File: src/rtl/loteria_param_if.sv
// rtl/loteria_param_if.sv - board-side bus for the parametrised lottery block
interface loteria_param_if #(
    parameter int NUM_DIGITS = 5,
    parameter int DIGIT_W    = 4
);
    logic [DIGIT_W-1:0]            num;
    logic                          insert;
    logic                          finish;
    logic                          key_load;
    logic [NUM_DIGITS*DIGIT_W-1:0] key_in;
    logic [NUM_DIGITS*DIGIT_W-1:0] digits;
    logic [3:0]                    entered;
    logic                          busy;
    logic                          done;
    logic                          win;
    logic [1:0]                    prize;
    logic [3:0]                    match_count;
    logic                          err_invalid;

    modport master (
        output num, insert, finish, key_load, key_in,
        input  digits, entered, busy, done, win, prize, match_count, err_invalid
    );

    modport slave (
        input  num, insert, finish, key_load, key_in,
        output digits, entered, busy, done, win, prize, match_count, err_invalid
    );
endinterface

File: src/rtl/loteria_param.sv
// rtl/loteria_param.sv - lottery ticket entry, digit-serial key compare and prize tiering
module loteria_param #(
    parameter int NUM_DIGITS   = 5,
    parameter int DIGIT_W      = 4,
    parameter int MAX_DIGIT    = 9,
    parameter logic [NUM_DIGITS*DIGIT_W-1:0] KEY_DEFAULT = 20'h50967,
    parameter int P1_MATCH     = 4,
    parameter int P2_MATCH     = 3,
    parameter int P2_NEED_LAST = 1
) (
    input  logic           clk,
    input  logic           reset,
    loteria_param_if.slave bus
);
    localparam int KW = NUM_DIGITS * DIGIT_W;
    localparam logic [DIGIT_W-1:0] MAX_D   = DIGIT_W'(MAX_DIGIT);
    localparam logic [3:0]         N4      = 4'(NUM_DIGITS);
    localparam logic [2:0]         LAST_IX = 3'(NUM_DIGITS - 1);
    localparam logic [3:0]         P1_4    = 4'(P1_MATCH);
    localparam logic [3:0]         P2_4    = 4'(P2_MATCH);

    typedef enum logic [1:0] {S_ENTRY, S_READY, S_CHECK, S_RESULT} state_t;

    state_t             state_q, state_d;
    logic [KW-1:0]      digits_q, digits_d;
    logic [KW-1:0]      key_q, key_d;
    logic [3:0]         entered_q, entered_d;
    logic [2:0]         idx_q, idx_d;
    logic [3:0]         acc_q, acc_d;
    logic               last_hit_q, last_hit_d;
    logic [3:0]         match_q, match_d;
    logic [1:0]         prize_q, prize_d;
    logic               err_q, err_d;
    logic               insert_q, finish_q, key_load_q;

    logic               ins_ev, fin_ev, kl_ev;
    logic [DIGIT_W-1:0] cur_digit, cur_key;
    logic               hit;
    logic [3:0]         final_cnt;
    logic [3:0]         entered_inc;
    logic [1:0]         tier;

    assign ins_ev = bus.insert   & ~insert_q;
    assign fin_ev = bus.finish   & ~finish_q;
    assign kl_ev  = bus.key_load & ~key_load_q;

    // Digit 0 lives in the most significant field of both entry and key.
    always_comb begin
        cur_digit = '0;
        cur_key   = '0;
        for (int i = 0; i < NUM_DIGITS; i++) begin
            if (idx_q == 3'(i)) begin
                cur_digit = digits_q[(NUM_DIGITS-1-i)*DIGIT_W +: DIGIT_W];
                cur_key   = key_q[(NUM_DIGITS-1-i)*DIGIT_W +: DIGIT_W];
            end
        end
    end

    assign hit         = (cur_digit == cur_key);
    assign final_cnt   = acc_q + {3'b000, hit};
    assign entered_inc = entered_q + 4'd1;

    // Tier is evaluated on the last compare cycle, using that cycle's hit as last_hit.
    always_comb begin
        tier = 2'd0;
        if (final_cnt == N4) begin
            tier = 2'd3;
        end else if (final_cnt >= P1_4) begin
            tier = 2'd1;
        end else if ((final_cnt >= P2_4) && (hit || (P2_NEED_LAST == 0))) begin
            tier = 2'd2;
        end
    end

    always_comb begin
        state_d    = state_q;
        digits_d   = digits_q;
        key_d      = key_q;
        entered_d  = entered_q;
        idx_d      = idx_q;
        acc_d      = acc_q;
        last_hit_d = last_hit_q;
        match_d    = match_q;
        prize_d    = prize_q;
        err_d      = 1'b0;

        case (state_q)
            S_ENTRY: begin
                if (kl_ev && (entered_q == 4'd0)) begin
                    key_d = bus.key_in;
                end
                if (ins_ev) begin
                    if (bus.num > MAX_D) begin
                        err_d = 1'b1;
                    end else begin
                        for (int i = 0; i < NUM_DIGITS; i++) begin
                            if (entered_q == 4'(i)) begin
                                digits_d[(NUM_DIGITS-1-i)*DIGIT_W +: DIGIT_W] = bus.num;
                            end
                        end
                        entered_d = entered_inc;
                        if (entered_inc == N4) begin
                            state_d = S_READY;
                        end
                    end
                end
            end
            S_READY: begin
                if (fin_ev) begin
                    state_d    = S_CHECK;
                    idx_d      = 3'd0;
                    acc_d      = 4'd0;
                    last_hit_d = 1'b0;
                end
            end
            S_CHECK: begin
                acc_d = final_cnt;
                idx_d = idx_q + 3'd1;
                if (idx_q == LAST_IX) begin
                    last_hit_d = hit;
                    match_d    = final_cnt;
                    prize_d    = tier;
                    state_d    = S_RESULT;
                end
            end
            S_RESULT: begin
                if (ins_ev) begin
                    digits_d  = '0;
                    entered_d = 4'd0;
                    match_d   = 4'd0;
                    prize_d   = 2'd0;
                    state_d   = S_ENTRY;
                end
            end
            default: state_d = S_ENTRY;
        endcase
    end

    always_ff @(posedge clk) begin
        if (reset) begin
            state_q    <= S_ENTRY;
            digits_q   <= '0;
            key_q      <= KEY_DEFAULT;
            entered_q  <= 4'd0;
            idx_q      <= 3'd0;
            acc_q      <= 4'd0;
            last_hit_q <= 1'b0;
            match_q    <= 4'd0;
            prize_q    <= 2'd0;
            err_q      <= 1'b0;
            insert_q   <= 1'b0;
            finish_q   <= 1'b0;
            key_load_q <= 1'b0;
        end else begin
            state_q    <= state_d;
            digits_q   <= digits_d;
            key_q      <= key_d;
            entered_q  <= entered_d;
            idx_q      <= idx_d;
            acc_q      <= acc_d;
            last_hit_q <= last_hit_d;
            match_q    <= match_d;
            prize_q    <= prize_d;
            err_q      <= err_d;
            insert_q   <= bus.insert;
            finish_q   <= bus.finish;
            key_load_q <= bus.key_load;
        end
    end

    assign bus.digits      = digits_q;
    assign bus.entered     = entered_q;
    assign bus.busy        = (state_q == S_CHECK);
    assign bus.done        = (state_q == S_RESULT);
    assign bus.win         = (prize_q != 2'd0);
    assign bus.prize       = prize_q;
    assign bus.match_count = match_q;
    assign bus.err_invalid = err_q;
endmodule

File: src/flat_wrapper.sv
// flat-port wrapper written by rule: the top's interface ports become plain ports
module loteria_param_flat 
#(
    parameter int NUM_DIGITS   = 5,
    parameter int DIGIT_W      = 4,
    parameter int MAX_DIGIT    = 9,
    parameter logic [NUM_DIGITS*DIGIT_W-1:0] KEY_DEFAULT = 20'h50967,
    parameter int P1_MATCH     = 4,
    parameter int P2_MATCH     = 3,
    parameter int P2_NEED_LAST = 1
)
  (clk, reset, bus_num, bus_insert, bus_finish, bus_key_load, bus_key_in, bus_digits, bus_entered, bus_busy, bus_done, bus_win, bus_prize, bus_match_count, bus_err_invalid);
  loteria_param_if #(.NUM_DIGITS(NUM_DIGITS), .DIGIT_W(DIGIT_W)) bus_i ();
  input  logic clk;
  input  logic reset;
  input wire logic [$bits(bus_i.num)-1:0] bus_num;
  input wire logic [$bits(bus_i.insert)-1:0] bus_insert;
  input wire logic [$bits(bus_i.finish)-1:0] bus_finish;
  input wire logic [$bits(bus_i.key_load)-1:0] bus_key_load;
  input wire logic [$bits(bus_i.key_in)-1:0] bus_key_in;
  output wire logic [$bits(bus_i.digits)-1:0] bus_digits;
  output wire logic [$bits(bus_i.entered)-1:0] bus_entered;
  output wire logic [$bits(bus_i.busy)-1:0] bus_busy;
  output wire logic [$bits(bus_i.done)-1:0] bus_done;
  output wire logic [$bits(bus_i.win)-1:0] bus_win;
  output wire logic [$bits(bus_i.prize)-1:0] bus_prize;
  output wire logic [$bits(bus_i.match_count)-1:0] bus_match_count;
  output wire logic [$bits(bus_i.err_invalid)-1:0] bus_err_invalid;
  assign bus_i.num = bus_num;
  assign bus_i.insert = bus_insert;
  assign bus_i.finish = bus_finish;
  assign bus_i.key_load = bus_key_load;
  assign bus_i.key_in = bus_key_in;
  assign bus_digits = bus_i.digits;
  assign bus_entered = bus_i.entered;
  assign bus_busy = bus_i.busy;
  assign bus_done = bus_i.done;
  assign bus_win = bus_i.win;
  assign bus_prize = bus_i.prize;
  assign bus_match_count = bus_i.match_count;
  assign bus_err_invalid = bus_i.err_invalid;
  loteria_param #(.NUM_DIGITS(NUM_DIGITS), .DIGIT_W(DIGIT_W), .MAX_DIGIT(MAX_DIGIT), .KEY_DEFAULT(KEY_DEFAULT), .P1_MATCH(P1_MATCH), .P2_MATCH(P2_MATCH), .P2_NEED_LAST(P2_NEED_LAST)) u_core (.clk(clk), .reset(reset), .bus(bus_i));
endmodule
File: config.mk
export PLATFORM = ihp-sg13g2
export DESIGN_NAME = loteria_param_flat
export DESIGN_NICKNAME = d
export VERILOG_FILES = /design/src/rtl/loteria_param_if.sv /design/src/rtl/loteria_param.sv /design/src/flat_wrapper.sv
export SDC_FILE = /design/constraint.sdc
export NUM_CORES = 1
export LEC_CHECK = 0
export BUFFER_PORTS_ARGS = -buffer_cell sg13g2_buf_2
export CORE_ASPECT_RATIO = 0.7
export CORE_MARGIN = 20
export CORE_UTILIZATION = 62
export CTS_CLUSTER_DIAMETER = 120
export DETAILED_ROUTE_END_ITERATION = 10
export PLACE_DENSITY = 0.86
export SLEW_MARGIN = 20
export SYNTH_ARGS = -nofsm -noshare
export SYNTH_HDL_FRONTEND = slang
export SYNTH_SLANG_ARGS = --single-unit
File: constraint.sdc
create_clock -name clk -period 2.77 [get_ports clk]
set_clock_uncertainty 0.1 [all_clocks]
set_input_delay 0.554 -clock clk [delete_from_list [all_inputs] [get_ports clk]]
set_output_delay 0.554 -clock clk [all_outputs]
set_load 0.005 [all_outputs]
File: ihp-sg13g2_excerpts/config.mk
# Excerpt of ihp-sg13g2/config.mk
# The design's config.mk overrides what is set with ?=.
export DONT_USE_CELLS += \
sg13g2_lgcp_1 \
sg13g2_sighold \
sg13g2_slgcp_1 \
sg13g2_dfrbp_2
export IO_PLACER_V ?= Metal2
export IO_PLACER_H ?= Metal3
export CORE_MARGIN ?= 17.5
export PLACE_DENSITY ?= 0.65
export MIN_ROUTING_LAYER    ?= Metal2
export MAX_ROUTING_LAYER    ?= Metal5
File: ihp-sg13g2_excerpts/tech.lef
# Excerpt of ihp-sg13g2/lef/sg13g2_tech.lef
LAYER Metal2
  TYPE ROUTING ;
  DIRECTION VERTICAL ;
  PITCH 0.48 ;
  WIDTH 0.20 ;
END Metal2
LAYER Metal3
  TYPE ROUTING ;
  DIRECTION HORIZONTAL ;
  PITCH 0.42 ;
  WIDTH 0.20 ;
END Metal3
LAYER Metal4
  TYPE ROUTING ;
  DIRECTION VERTICAL ;
  PITCH 0.48 ;
  WIDTH 0.20 ;
END Metal4
LAYER Metal5
  TYPE ROUTING ;
  DIRECTION HORIZONTAL ;
  PITCH 0.42 ;
  WIDTH 0.20 ;
END Metal5
# Excerpt of ihp-sg13g2/lef/sg13g2_stdcell.lef
SITE CoreSite
  CLASS CORE ;
  SIZE 0.48 BY 3.78 ;
END CoreSite
File: ihp-sg13g2_excerpts/setRC.tcl
# Excerpt of ihp-sg13g2/setRC.tcl
# Resistance in kohm and capacitance in pF, per um of wire. Final timing uses extracted values instead.
set_layer_rc -layer Metal2 -resistance 2.53519E-03 -capacitance 1.69121E-04
set_layer_rc -layer Metal3 -resistance 1.54329E-03 -capacitance 1.82832E-04
set_layer_rc -layer Metal4 -resistance 6.31424E-04 -capacitance 1.66454E-04
set_layer_rc -layer Metal5 -resistance 6.84051E-04 -capacitance 8.57431E-05
set_wire_rc -signal -resistance 2.07259E-03 -capacitance 1.73072E-04
set_wire_rc -clock -resistance 2.48603E-03 -capacitance 1.44812E-04
File: ihp-sg13g2_excerpts/cells.lib
/* Parts of the Liberty data used for synthesis and timing (excerpt, values as in the source).
   Cells: for some kinds of gate, the type with the most instances after synthesis. Some cells of
   the worst setup path after layout are included. Delay tables are given for some arcs of that
   path. Everything else is left out. */
/* ihp-sg13g2/lib/sg13g2_stdcell_typ_1p20V_25C.lib */
library (sg13g2_stdcell_typ_1p20V_25C) {
  delay_model : table_lookup;
  capacitive_load_unit (1,pf);
  leakage_power_unit : "1pW";
  time_unit : "1ns";
  voltage_unit : "1V";
  nom_temperature : 25;
  nom_voltage : 1.2;
  operating_conditions (sg13g2_stdcell_typ_1p20V_25C) {
    process : 1;
    temperature : 25;
    voltage : 1.2;
  }
  lu_table_template (TIMING_DELAY_7x7ds1) {
    variable_1 : input_net_transition;
    variable_2 : total_output_net_capacitance;
  }
  cell (sg13g2_a21oi_1) {
    area : 9.072;
    cell_leakage_power : 114.477;
    pin (Y) {
      direction : "output";
      function : "!((A1*A2)+B1)";
      timing () {
        related_pin : "A2";
        timing_sense : negative_unate;
        timing_type : combinational;
        cell_fall (TIMING_DELAY_7x7ds1) {
          index_1 ("0.0186, 0.0966, 0.174, 0.3294, 0.6408, 1.263, 2.5074");
          index_2 ("0.001, 0.0234, 0.039, 0.0648, 0.108, 0.18, 0.3");
          values ( \
            "0.0437264, 0.138243, 0.202253, 0.307777, 0.484323, 0.777835, 1.26719", \
            "0.0725252, 0.175583, 0.240124, 0.345771, 0.522307, 0.816419, 1.30523", \
            "0.0914559, 0.207923, 0.275062, 0.381905, 0.558629, 0.85247, 1.34211", \
            "0.117786, 0.261257, 0.336195, 0.449849, 0.629933, 0.924408, 1.41415", \
            "0.153592, 0.344823, 0.436272, 0.566693, 0.762833, 1.06775, 1.55973", \
            "0.200996, 0.46861, 0.587389, 0.752247, 0.983912, 1.32493, 1.84301", \
            "0.265774, 0.637842, 0.805929, 1.027, 1.32473, 1.73945, 2.33171" \
          );
        }
      }
    }
    pin (A1) {
      direction : "input";
      capacitance : 0.00301392;
      rise_capacitance : 0.00298592;
      fall_capacitance : 0.00304192;
    }
    pin (A2) {
      direction : "input";
      capacitance : 0.00304949;
      rise_capacitance : 0.00309582;
      fall_capacitance : 0.00300316;
    }
    pin (B1) {
      direction : "input";
      capacitance : 0.00287829;
      rise_capacitance : 0.0029488;
      fall_capacitance : 0.00280779;
    }
  }
  cell (sg13g2_buf_1) {
    area : 7.2576;
    pin (X) {
      direction : "output";
      function : "A";
      timing () {
        related_pin : "A";
        timing_sense : positive_unate;
        timing_type : combinational;
        cell_rise (TIMING_DELAY_7x7ds1) {
          index_1 ("0.0186, 0.0966, 0.174, 0.3294, 0.6408, 1.263, 2.5074");
          index_2 ("0.001, 0.0234, 0.039, 0.0648, 0.108, 0.18, 0.3");
          values ( \
            "0.0497009, 0.115315, 0.158891, 0.230819, 0.350969, 0.551218, 0.884669", \
            "0.0829743, 0.149228, 0.192875, 0.26469, 0.385024, 0.585176, 0.91895", \
            "0.103788, 0.170779, 0.214343, 0.286279, 0.406452, 0.606907, 0.940268", \
            "0.132908, 0.202704, 0.246186, 0.317797, 0.437829, 0.63809, 0.971759", \
            "0.172056, 0.249008, 0.292117, 0.363637, 0.483223, 0.683356, 1.01661", \
            "0.224761, 0.315172, 0.358203, 0.429152, 0.5489, 0.747993, 1.08054", \
            "0.295565, 0.406667, 0.45348, 0.525325, 0.64542, 0.845755, 1.1786" \
          );
        }
      }
    }
    pin (A) {
      direction : "input";
      capacitance : 0.00226339;
      rise_capacitance : 0.00229273;
      fall_capacitance : 0.00223405;
    }
  }
  cell (sg13g2_dfrbpq_1) {
    area : 48.9888;
    cell_leakage_power : 510.516;
    pin (Q) {
      direction : "output";
      function : "IQ";
    }
    pin (CLK) {
      direction : "input";
      capacitance : 0.00276968;
      rise_capacitance : 0.00296935;
      fall_capacitance : 0.00253673;
    }
    pin (D) {
      direction : "input";
      capacitance : 0.00141962;
      rise_capacitance : 0.00140953;
      fall_capacitance : 0.00142972;
    }
    pin (RESET_B) {
      direction : "input";
      capacitance : 0.00508666;
      rise_capacitance : 0.00509659;
      fall_capacitance : 0.00507838;
    }
    ff (IQ,IQN) {
      clear : "RESET_B'";
      clocked_on : "CLK";
      next_state : "D";
    }
  }
  cell (sg13g2_mux2_1) {
    area : 18.144;
    cell_leakage_power : 246.339;
    pin (X) {
      direction : "output";
      function : "(!S*A0)+(S*A1)";
    }
    pin (A0) {
      direction : "input";
      capacitance : 0.00278055;
      rise_capacitance : 0.00282301;
      fall_capacitance : 0.00273808;
    }
    pin (A1) {
      direction : "input";
      capacitance : 0.00288461;
      rise_capacitance : 0.0029269;
      fall_capacitance : 0.00284232;
    }
    pin (S) {
      direction : "input";
      capacitance : 0.00505031;
      rise_capacitance : 0.00509659;
      fall_capacitance : 0.00500403;
    }
  }
  cell (sg13g2_nand2_1) {
    area : 7.2576;
    cell_leakage_power : 81.2456;
    pin (Y) {
      direction : "output";
      function : "!(A*B)";
    }
    pin (A) {
      direction : "input";
      capacitance : 0.00288593;
      rise_capacitance : 0.00292764;
      fall_capacitance : 0.00284422;
    }
    pin (B) {
      direction : "input";
      capacitance : 0.00297812;
      rise_capacitance : 0.00309603;
      fall_capacitance : 0.0028602;
    }
  }
  cell (sg13g2_nor2b_1) {
    area : 9.072;
    pin (Y) {
      direction : "output";
      function : "!(A+!B_N)";
      timing () {
        related_pin : "A";
        timing_sense : negative_unate;
        timing_type : combinational;
        cell_fall (TIMING_DELAY_7x7ds1) {
          index_1 ("0.0186, 0.0966, 0.174, 0.3294, 0.6408, 1.263, 2.5074");
          index_2 ("0.001, 0.0234, 0.039, 0.0648, 0.108, 0.18, 0.3");
          values ( \
            "0.0218649, 0.0737125, 0.108211, 0.165156, 0.260477, 0.419347, 0.684112", \
            "0.0430792, 0.119788, 0.157283, 0.215415, 0.310776, 0.469645, 0.734273", \
            "0.0544813, 0.15415, 0.198173, 0.261727, 0.359744, 0.518857, 0.783385", \
            "0.0687593, 0.205549, 0.262289, 0.339516, 0.449647, 0.615229, 0.880707", \
            "0.0872191, 0.280762, 0.358065, 0.460062, 0.597672, 0.79008, 1.07372", \
            "0.108967, 0.384378, 0.495463, 0.635317, 0.822715, 1.06855, 1.40809", \
            "0.130693, 0.515384, 0.677396, 0.882971, 1.1426, 1.48354, 1.92662" \
          );
        }
      }
    }
    pin (A) {
      direction : "input";
      capacitance : 0.00292348;
      rise_capacitance : 0.00299738;
      fall_capacitance : 0.00284958;
    }
    pin (B_N) {
      direction : "input";
      capacitance : 0.00226593;
      rise_capacitance : 0.00229613;
      fall_capacitance : 0.00223574;
    }
  }
  cell (sg13g2_o21ai_1) {
    area : 9.072;
    cell_leakage_power : 126.64;
    pin (Y) {
      direction : "output";
      function : "!((A1+A2)*B1)";
    }
    pin (A1) {
      direction : "input";
      capacitance : 0.00337155;
      rise_capacitance : 0.00346418;
      fall_capacitance : 0.00327892;
    }
    pin (A2) {
      direction : "input";
      capacitance : 0.0033406;
      rise_capacitance : 0.00352754;
      fall_capacitance : 0.00315366;
    }
    pin (B1) {
      direction : "input";
      capacitance : 0.00320963;
      rise_capacitance : 0.00329962;
      fall_capacitance : 0.00311964;
    }
  }
}
=== Yosys cells after proc, flatten, opt, wreduce, memory -nomap -nowiden ===
Index checks and enable logic that the tools add are counted.

* Register bits: 63
* Bits in latches: 0
* Memory bits (writable): 0
* Memory bits (read-only): 0
* Input bits: 29
* Output and inout port bits: 34
* Logic and storage cells: 117
* Memories: 0

* Add/subtract/negate cells: 3
* Multiply operators: 0
* Divide/modulo/power cells: 0
* $lt $le $gt $ge: 3
* Eq/ne operators: 25
* Shift operators: 0
* Multiplexer cells: 42
* Bitwise gates (word level): 8
* Reductions and logical operators: 20

{| class="wikitable"
|+ Operator list
! operator !! number
|-
| 4-bit 2-to-1 mux || 20
|-
| 20-bit 2-to-1 mux || 3
|-
| 20-bit case mux with 2 select lines || 1
|-
| 5-bit AND reduction || 5
|-
| 4-bit case mux with 2 select lines || 3
|-
| 2-bit 2-to-1 mux || 10
|-
| 2-bit by 1-bit inequality test with 1-bit output (second input constant) || 10
|-
| 4-bit by 3-bit equality test with 1-bit output (second input constant) || 3
|-
| 4-bit by 2-bit equality test with 1-bit output (second input constant) || 2
|-
| 2-bit case mux with 4 select lines || 1
|-
| 2-bit nonzero test || 4
|-
| 3-bit by 2-bit equality test with 1-bit output (second input constant) || 2
|-
| 3-bit case mux with 2 select lines || 1
|-
| 6-bit AND reduction || 1
|-
| 1-bit inverter || 5
|-
| 4-bit by 1-bit adder with 4-bit output || 1
|-
| 4-bit by 1-bit adder with 4-bit output (second input constant) || 1
|-
| 2-bit equality test (second input constant) || 2
|-
| 4-bit by 1-bit equality test with 1-bit output (second input constant) || 1
|-
| 4-bit equality test || 1
|-
| 4-bit by 2-bit greater-or-equal comparator with 1-bit output (second input constant) || 1
|-
| 4-bit by 3-bit greater-or-equal comparator with 1-bit output (second input constant) || 1
|-
| 4-bit greater-than comparator (second input constant) || 1
|-
| 4-bit zero test || 1
|-
| 16 further kinds || 20
|}

=== Longest topological paths before layout ===
* Word-level depth: 15
* Depth in mapped cells: 11
* Gate-level depth less buffers: 8

=== Worst setup path after synthesis ===
No wires, ideal clock.

* Kind: register to register
* Start: register u_core.idx_q[0]
* End: register u_core.prize_q[0], in the netlist u_core.bus.prize[0]
* Arrival time: 1378 ps
* Data required time: 2551 ps
* Setup slack: 1173 ps
* Cell stages (with the launch flop): 11
* Buffers on the path: 2
* Period minus slack after synthesis: 1597 ps
* Cells stage by stage: dfrbpq_1 -> buf_16 -> mux2_1 -> and2_1 -> a221oi_1 -> a21oi_1 -> a221oi_1 -> buf_4 -> nand3_1 -> mux2_1 -> a21o_1

* Longest elaborated chain between the ends: 13
* Elaborated cells between the ends (all ways): 25
* Classes of those cells: 1 x add/sub; 1 x order compare; 7 x eq/ne; 14 x mux; 2 x reduce/logical

{| class="wikitable"
|+ Ends and longest elaborated chain
! item !! RTL line !! RTL
|-
| from (decl) || loteria_param.sv:28 || <nowiki>logic [2:0] idx_q, idx_d;</nowiki>
|-
| from (signal assigned) || loteria_param.sv:159 || <nowiki>idx_q <= idx_d;</nowiki>
|-
| 3-bit zero test || loteria_param.sv:52 || <nowiki>if (idx_q == 3'(i)) begin</nowiki>
|-
| 4-bit 2-to-1 mux (5 in a row) || loteria_param.sv:52 ||
|-
| 4-bit equality test || loteria_param.sv:59 || <nowiki>assign hit = (cur_digit == cur_key);</nowiki>
|-
| 4-bit by 1-bit adder with 4-bit output || loteria_param.sv:60 || <nowiki>assign final_cnt = acc_q + {3'b000, hit};</nowiki>
|-
| 4-bit by 3-bit greater-or-equal comparator with 1-bit output || loteria_param.sv:68 || <nowiki>end else if (final_cnt >= P1_4) begin</nowiki>
|-
| 2-bit 2-to-1 mux || loteria_param.sv:68 ||
|-
| 2-bit 2-to-1 mux || loteria_param.sv:66 || <nowiki>if (final_cnt == N4) begin</nowiki>
|-
| 2-bit 2-to-1 mux || loteria_param.sv:119 || <nowiki>if (idx_q == LAST_IX) begin</nowiki>
|-
| 2-bit case mux with 2 select lines || loteria_param.sv:87 || <nowiki>case (state_q)</nowiki>
|-
| to (signal assigned) || loteria_param.sv:163 || <nowiki>prize_q <= prize_d;</nowiki>
|-
| to (decl) || loteria_param.sv:32 || <nowiki>logic [1:0] prize_q, prize_d;</nowiki>
|}

Parallel ways exist; a longest one is shown, timed or not. The select of a mux whose other input is x is not followed.
A chain may end at the register's enable or synchronous reset.

=== Worst setup path in the final report ===
Ends and elaborated chain as after synthesis.

=== Cells and area after synthesis, for the excerpt's cell types ===
{| class="wikitable"
|+ Cells by type
! cell type !! number !! area (um^2)
|-
| dfrbpq_1 || 63 || 3086.3
|-
| a21oi_1 || 56 || 508.0
|-
| nand2_1 || 56 || 406.4
|-
| mux2_1 || 27 || 489.9
|-
| o21ai_1 || 25 || 226.8
|-
| buf_1 || 22 || 159.7
|-
| nor2b_1 || 15 || 136.1
|-
| types not in the excerpt (29) || 173 || 1748.7
|-
| total || 437 || 6761.9
|}

=== Worst setup path after layout, arc by arc ===
Extracted parasitics: loads include the wires, and delays are computed at the effective capacitance, not at the whole load.

* Kind: register to register
* Launch clock arrival: 0.3331 ns

{| class="wikitable"
|+ Arcs
! cell type !! timing arc !! transitions !! input wire delay (ns) !! input transition (ns) !! fanout !! load capacitance (pF) !! arc delay (ns)
|-
| dfrbpq_1 || CLK -> Q || rise -> rise || 0.0000 || 0.0306 || 7 || 0.0314 || 0.2494
|-
| buf_1 || A -> X || rise -> rise || 0.0002 || 0.1326 || 8 || 0.0404 || 0.2065
|-
| buf_1 || A -> X || rise -> rise || 0.0005 || 0.1700 || 8 || 0.0343 || 0.1997
|-
| nor2b_1 || A -> Y || rise -> fall || 0.0002 || 0.1457 || 2 || 0.0084 || 0.0804
|-
| a22oi_1 || B1 -> Y || fall -> rise || 0.0000 || 0.0550 || 2 || 0.0097 || 0.1234
|-
| a21oi_1 || A2 -> Y || rise -> fall || 0.0001 || 0.1191 || 1 || 0.0049 || 0.0965
|-
| or3_1 || A -> X || fall -> fall || 0.0001 || 0.0606 || 1 || 0.0041 || 0.1579
|-
| a221oi_1 || B1 -> Y || fall -> rise || 0.0000 || 0.0369 || 7 || 0.0341 || 0.3977
|-
| nand3_1 || B -> Y || rise -> fall || 0.0004 || 0.4746 || 2 || 0.0136 || 0.2550
|-
| mux2_1 || S -> X || fall -> fall || 0.0002 || 0.1894 || 1 || 0.0040 || 0.1730
|-
| a21o_1 || B1 -> X || fall -> fall || 0.0000 || 0.0380 || 1 || 0.0038 || 0.1063
|}

* Arrival time: 2.3807 ns
* Data required time: 2.8923 ns
* Setup slack: 0.5117 ns

==> impl_metrics.ini <==
[floorplan]
io_pins = 63
die_w_um = 165
start_util_pct = 65.4
die_area_um2 = 21000
row_count = 22
fp.dieH_um = 127
tap_cells = 0
coreArea_um2 = 10300

[timing]
clock.fmax_mhz = 443
slew_headroom_pct = 81.1
rsz0062_at_grt = false
finalSetupViolations = 0
timing.hold.ws_ns = 0.186
tns_ns = 0
finalMaxSlewViolations = 0
drv_fanout = 1
hold_violations = 0
tightest_slew_ns = 0.475
period_needed_ns = 2.26
fin_crit_sh_pct = 81.5

[cts]
cts_htree_levels = 4
cts_tree = built
ctsHoldBuffers = 0
postCtsSetupBuffers = 0
numCtsBuffers = 17
clk_pin_slew_ns = 0.03
cts_num_sinks = 63
post_cts_resized = 0
clockRootBuffer = buf_4
insertion_delay_ns = 0.34
clockBufferDepth = 2

[placed_design]
hpwlAfterDp_um = 10900
dpl_cell_area_um2 = 7590
io_buffers = 62
routabilityCongestion = 0.516

[setup_path]
required_ns = 2.89
cp.arrival_ns = 2.38
crit_fanout = 8
worst_setup_path_end_kind = register
cp-start-kind = register
crit_type = reg2reg

[cells_and_area]
area_delta_synth_final_pct = 18.1
num_antenna_cells = 0
post-route-cell-area_um2 = 7990
num-nets-final = 600
final_layout_size_suffix_gt1_share_pct = 15.8
fillers = 470
multi_input_area_um2 = 3200
ff_latch_area_um2 = 3090

[global_route]
track_usage_pct = 9.32
grt_max_degree = 17
grt-ovfl-total = 0
antenna_found_initial = 0
grt_pass1_wl_um = 21900
grt_pass1_vias = 3389

[synth]
synth-simple-area-share_pct = 25.1
synth_ff_type = dfrbpq_1
netlist.top_cell.by_area = dfrbpq_1
synth_top_area_share_pct = 45.6
synth_compound_area_share_pct = 14.1
synth_common_cells = dfrbpq_1 (63), a21oi_1 (56), nand2_1 (56), mux2_1 (27)
ys_seq_area_share_pct = 45.6
syn-cell-area_um2 = 6760
synth_comb_area_leader = simple AND/OR/NAND/NOR gates
synth_mux_area_share_pct = 7.24
yosys-top-cells-area = dfrbpq_1 (46%), a21oi_1 (7.5%), mux2_1 (7.2%)
yosysMostFrequentCell = dfrbpq_1
synth-seq-cells = 63
synthCells = 437
synthXorXnorAreaFrac_pct = 0.859
syn_area_per_cell_um2 = 15.5
synth_cell_types = 36
yosys_warnings = 1

[run_status]
status = finished with violations
violations = max-fanout violations

[drt]
vias = 3374
wirelength_um = 13800
metal3_length_um = 6190
wl_metal4_um = 504
drt-wirelength-per-cell_um = 24.3
drt_iter0_drc = 169
viasPerCell = 5.92
wl_metal2_um = 7150
route.detailed.drc = 0
antenna_left = 0
detail_route.first_pass.iterations = 4

[pwr]
power.leakage_nw = 190
p_per_area_nw_per_um2 = 260
ir_drop_mv = 3.26

[min_path]
hp-class = reg2reg

[flow_run]
drv_cap = 0
critical path: stages (launching register included):
cell and delay, ns:
dfrbpq_1 0.25, buf_1 0.21, buf_1 0.20, nor2b_1 0.08, a22oi_1 0.12, a21oi_1 0.10, or3_1 0.16, a221oi_1 0.40
nand3_1 0.26, mux2_1 0.17, a21o_1 0.11
per-stage QoR:
| stage | power (W) | util, % | setup WS [ns] | instances |
|---|---|---|---|---|
| floorplan | 0.00135 | - | 1.17 | 499 |
| global placement | 0.00139 | 73.4 | 0.648 | 552 |
| detailed placement | 0.00139 | 73.4 | 0.601 | 552 |
| CTS | 0.00208 | 77.3 | 0.585 | 570 |
| global route | 0.00214 | 77.3 | 0.391 | 570 |
| finish | 0.00207 | 77.3 | 0.512 | 570 |
path summary, 6_finish.rpt:
kind / from / endpoint / slack (ns) / cells past startpoint
setup / recovery: u_core.idx_q[0] / u_core.bus.prize[0] / 0.51 / 10
hold / removal: u_core.bus.match_count[2] / u_core.bus.match_count[2] / 0.19 / 2
setup reg to reg: u_core.idx_q[0] / u_core.bus.prize[0] / 0.51 / 10
hold reg to reg: u_core.bus.match_count[2] / u_core.bus.match_count[2] / 0.19 / 2
state kept, by name (all words and copies together), names as in the netlist:
| signal | cells |
|---|---|
| u_core.bus.entered | 4 |
| u_core.insert_q | 1 |
| u_core.bus.match_count | 4 |
| u_core.bus.err_invalid | 1 |
| u_core.bus.digits | 20 |
| u_core.finish_q | 1 |
| u_core.key_q | 20 |
| u_core.state_q | 2 |
| u_core.idx_q | 3 |
| u_core.bus.prize | 2 |
| u_core.acc_q | 4 |
| u_core.key_load_q | 1 |
cell type report:
class	count	area share, %
Multi-Input combinational cell	323	40.0
Sequential cell	63	38.6
Timing Repair Buffer	89	9.61
Tie cell	63	5.72
Clock buffer	17	4.91
Inverter	14	1.04
Clock inverter	1	0.0681
routing by layer:
| metal | up-vias | global-route usage (%) | part of all wire (%) |
|---|---|---|---|
| Metal1 | 1746 | - | - |
| Metal2 | 1527 | 23.7 | 52 |
| Metal3 | 101 | 14.6 | 45 |
| Metal4 | 0 | 0.0879 | 3.6 |
| Metal5 | - | 0 | 0 |
cell families (layout without fill, tap and decap cells):
group / Yosys count / in the layout
flip-flops: 63 / 63
XOR/XNOR: 4 / 4
other: 1 / 63
buffers and inverters: 50 / 121
AND/OR/NAND/NOR: 193 / 193
multiplexers: 27 / 27
AO/OA/AOI/OAI: 99 / 99
power by group:
| group | internal, W | total [W] | switching, W |
|---|---|---|---|
| clock network | 0.000436 | 0.000689 | 0.000254 |
| logic | 0.0000543 | 0.000123 | 0.0000682 |
| registers | 0.00125 | 0.00126 | 0.0000133 |
layout by cell type, fill, tap and decap left out, types with 2 or more instances in the layout:
master,count
nand2b_1,11
nand3b_1,10
buf_1,25
a221oi_1,5
buf_4,2
inv_1,13
nand3_1,19
mux2_1,27
nand2_1,56
a21oi_1,56
nor3_1,5
o21ai_1,25
tiehi,63
xor2_1,2
nor2b_1,15
a21o_1,3
dfrbpq_1,63
or2_1,12
nor4_1,6
or3_1,3
nand2_2,3
nor2_1,25
nand4_1,3
buf_2,63
a22oi_1,10
and2_1,20
buf_8,16
xnor2_1,2
Note: power is estimated with default switching activity, not from simulation.
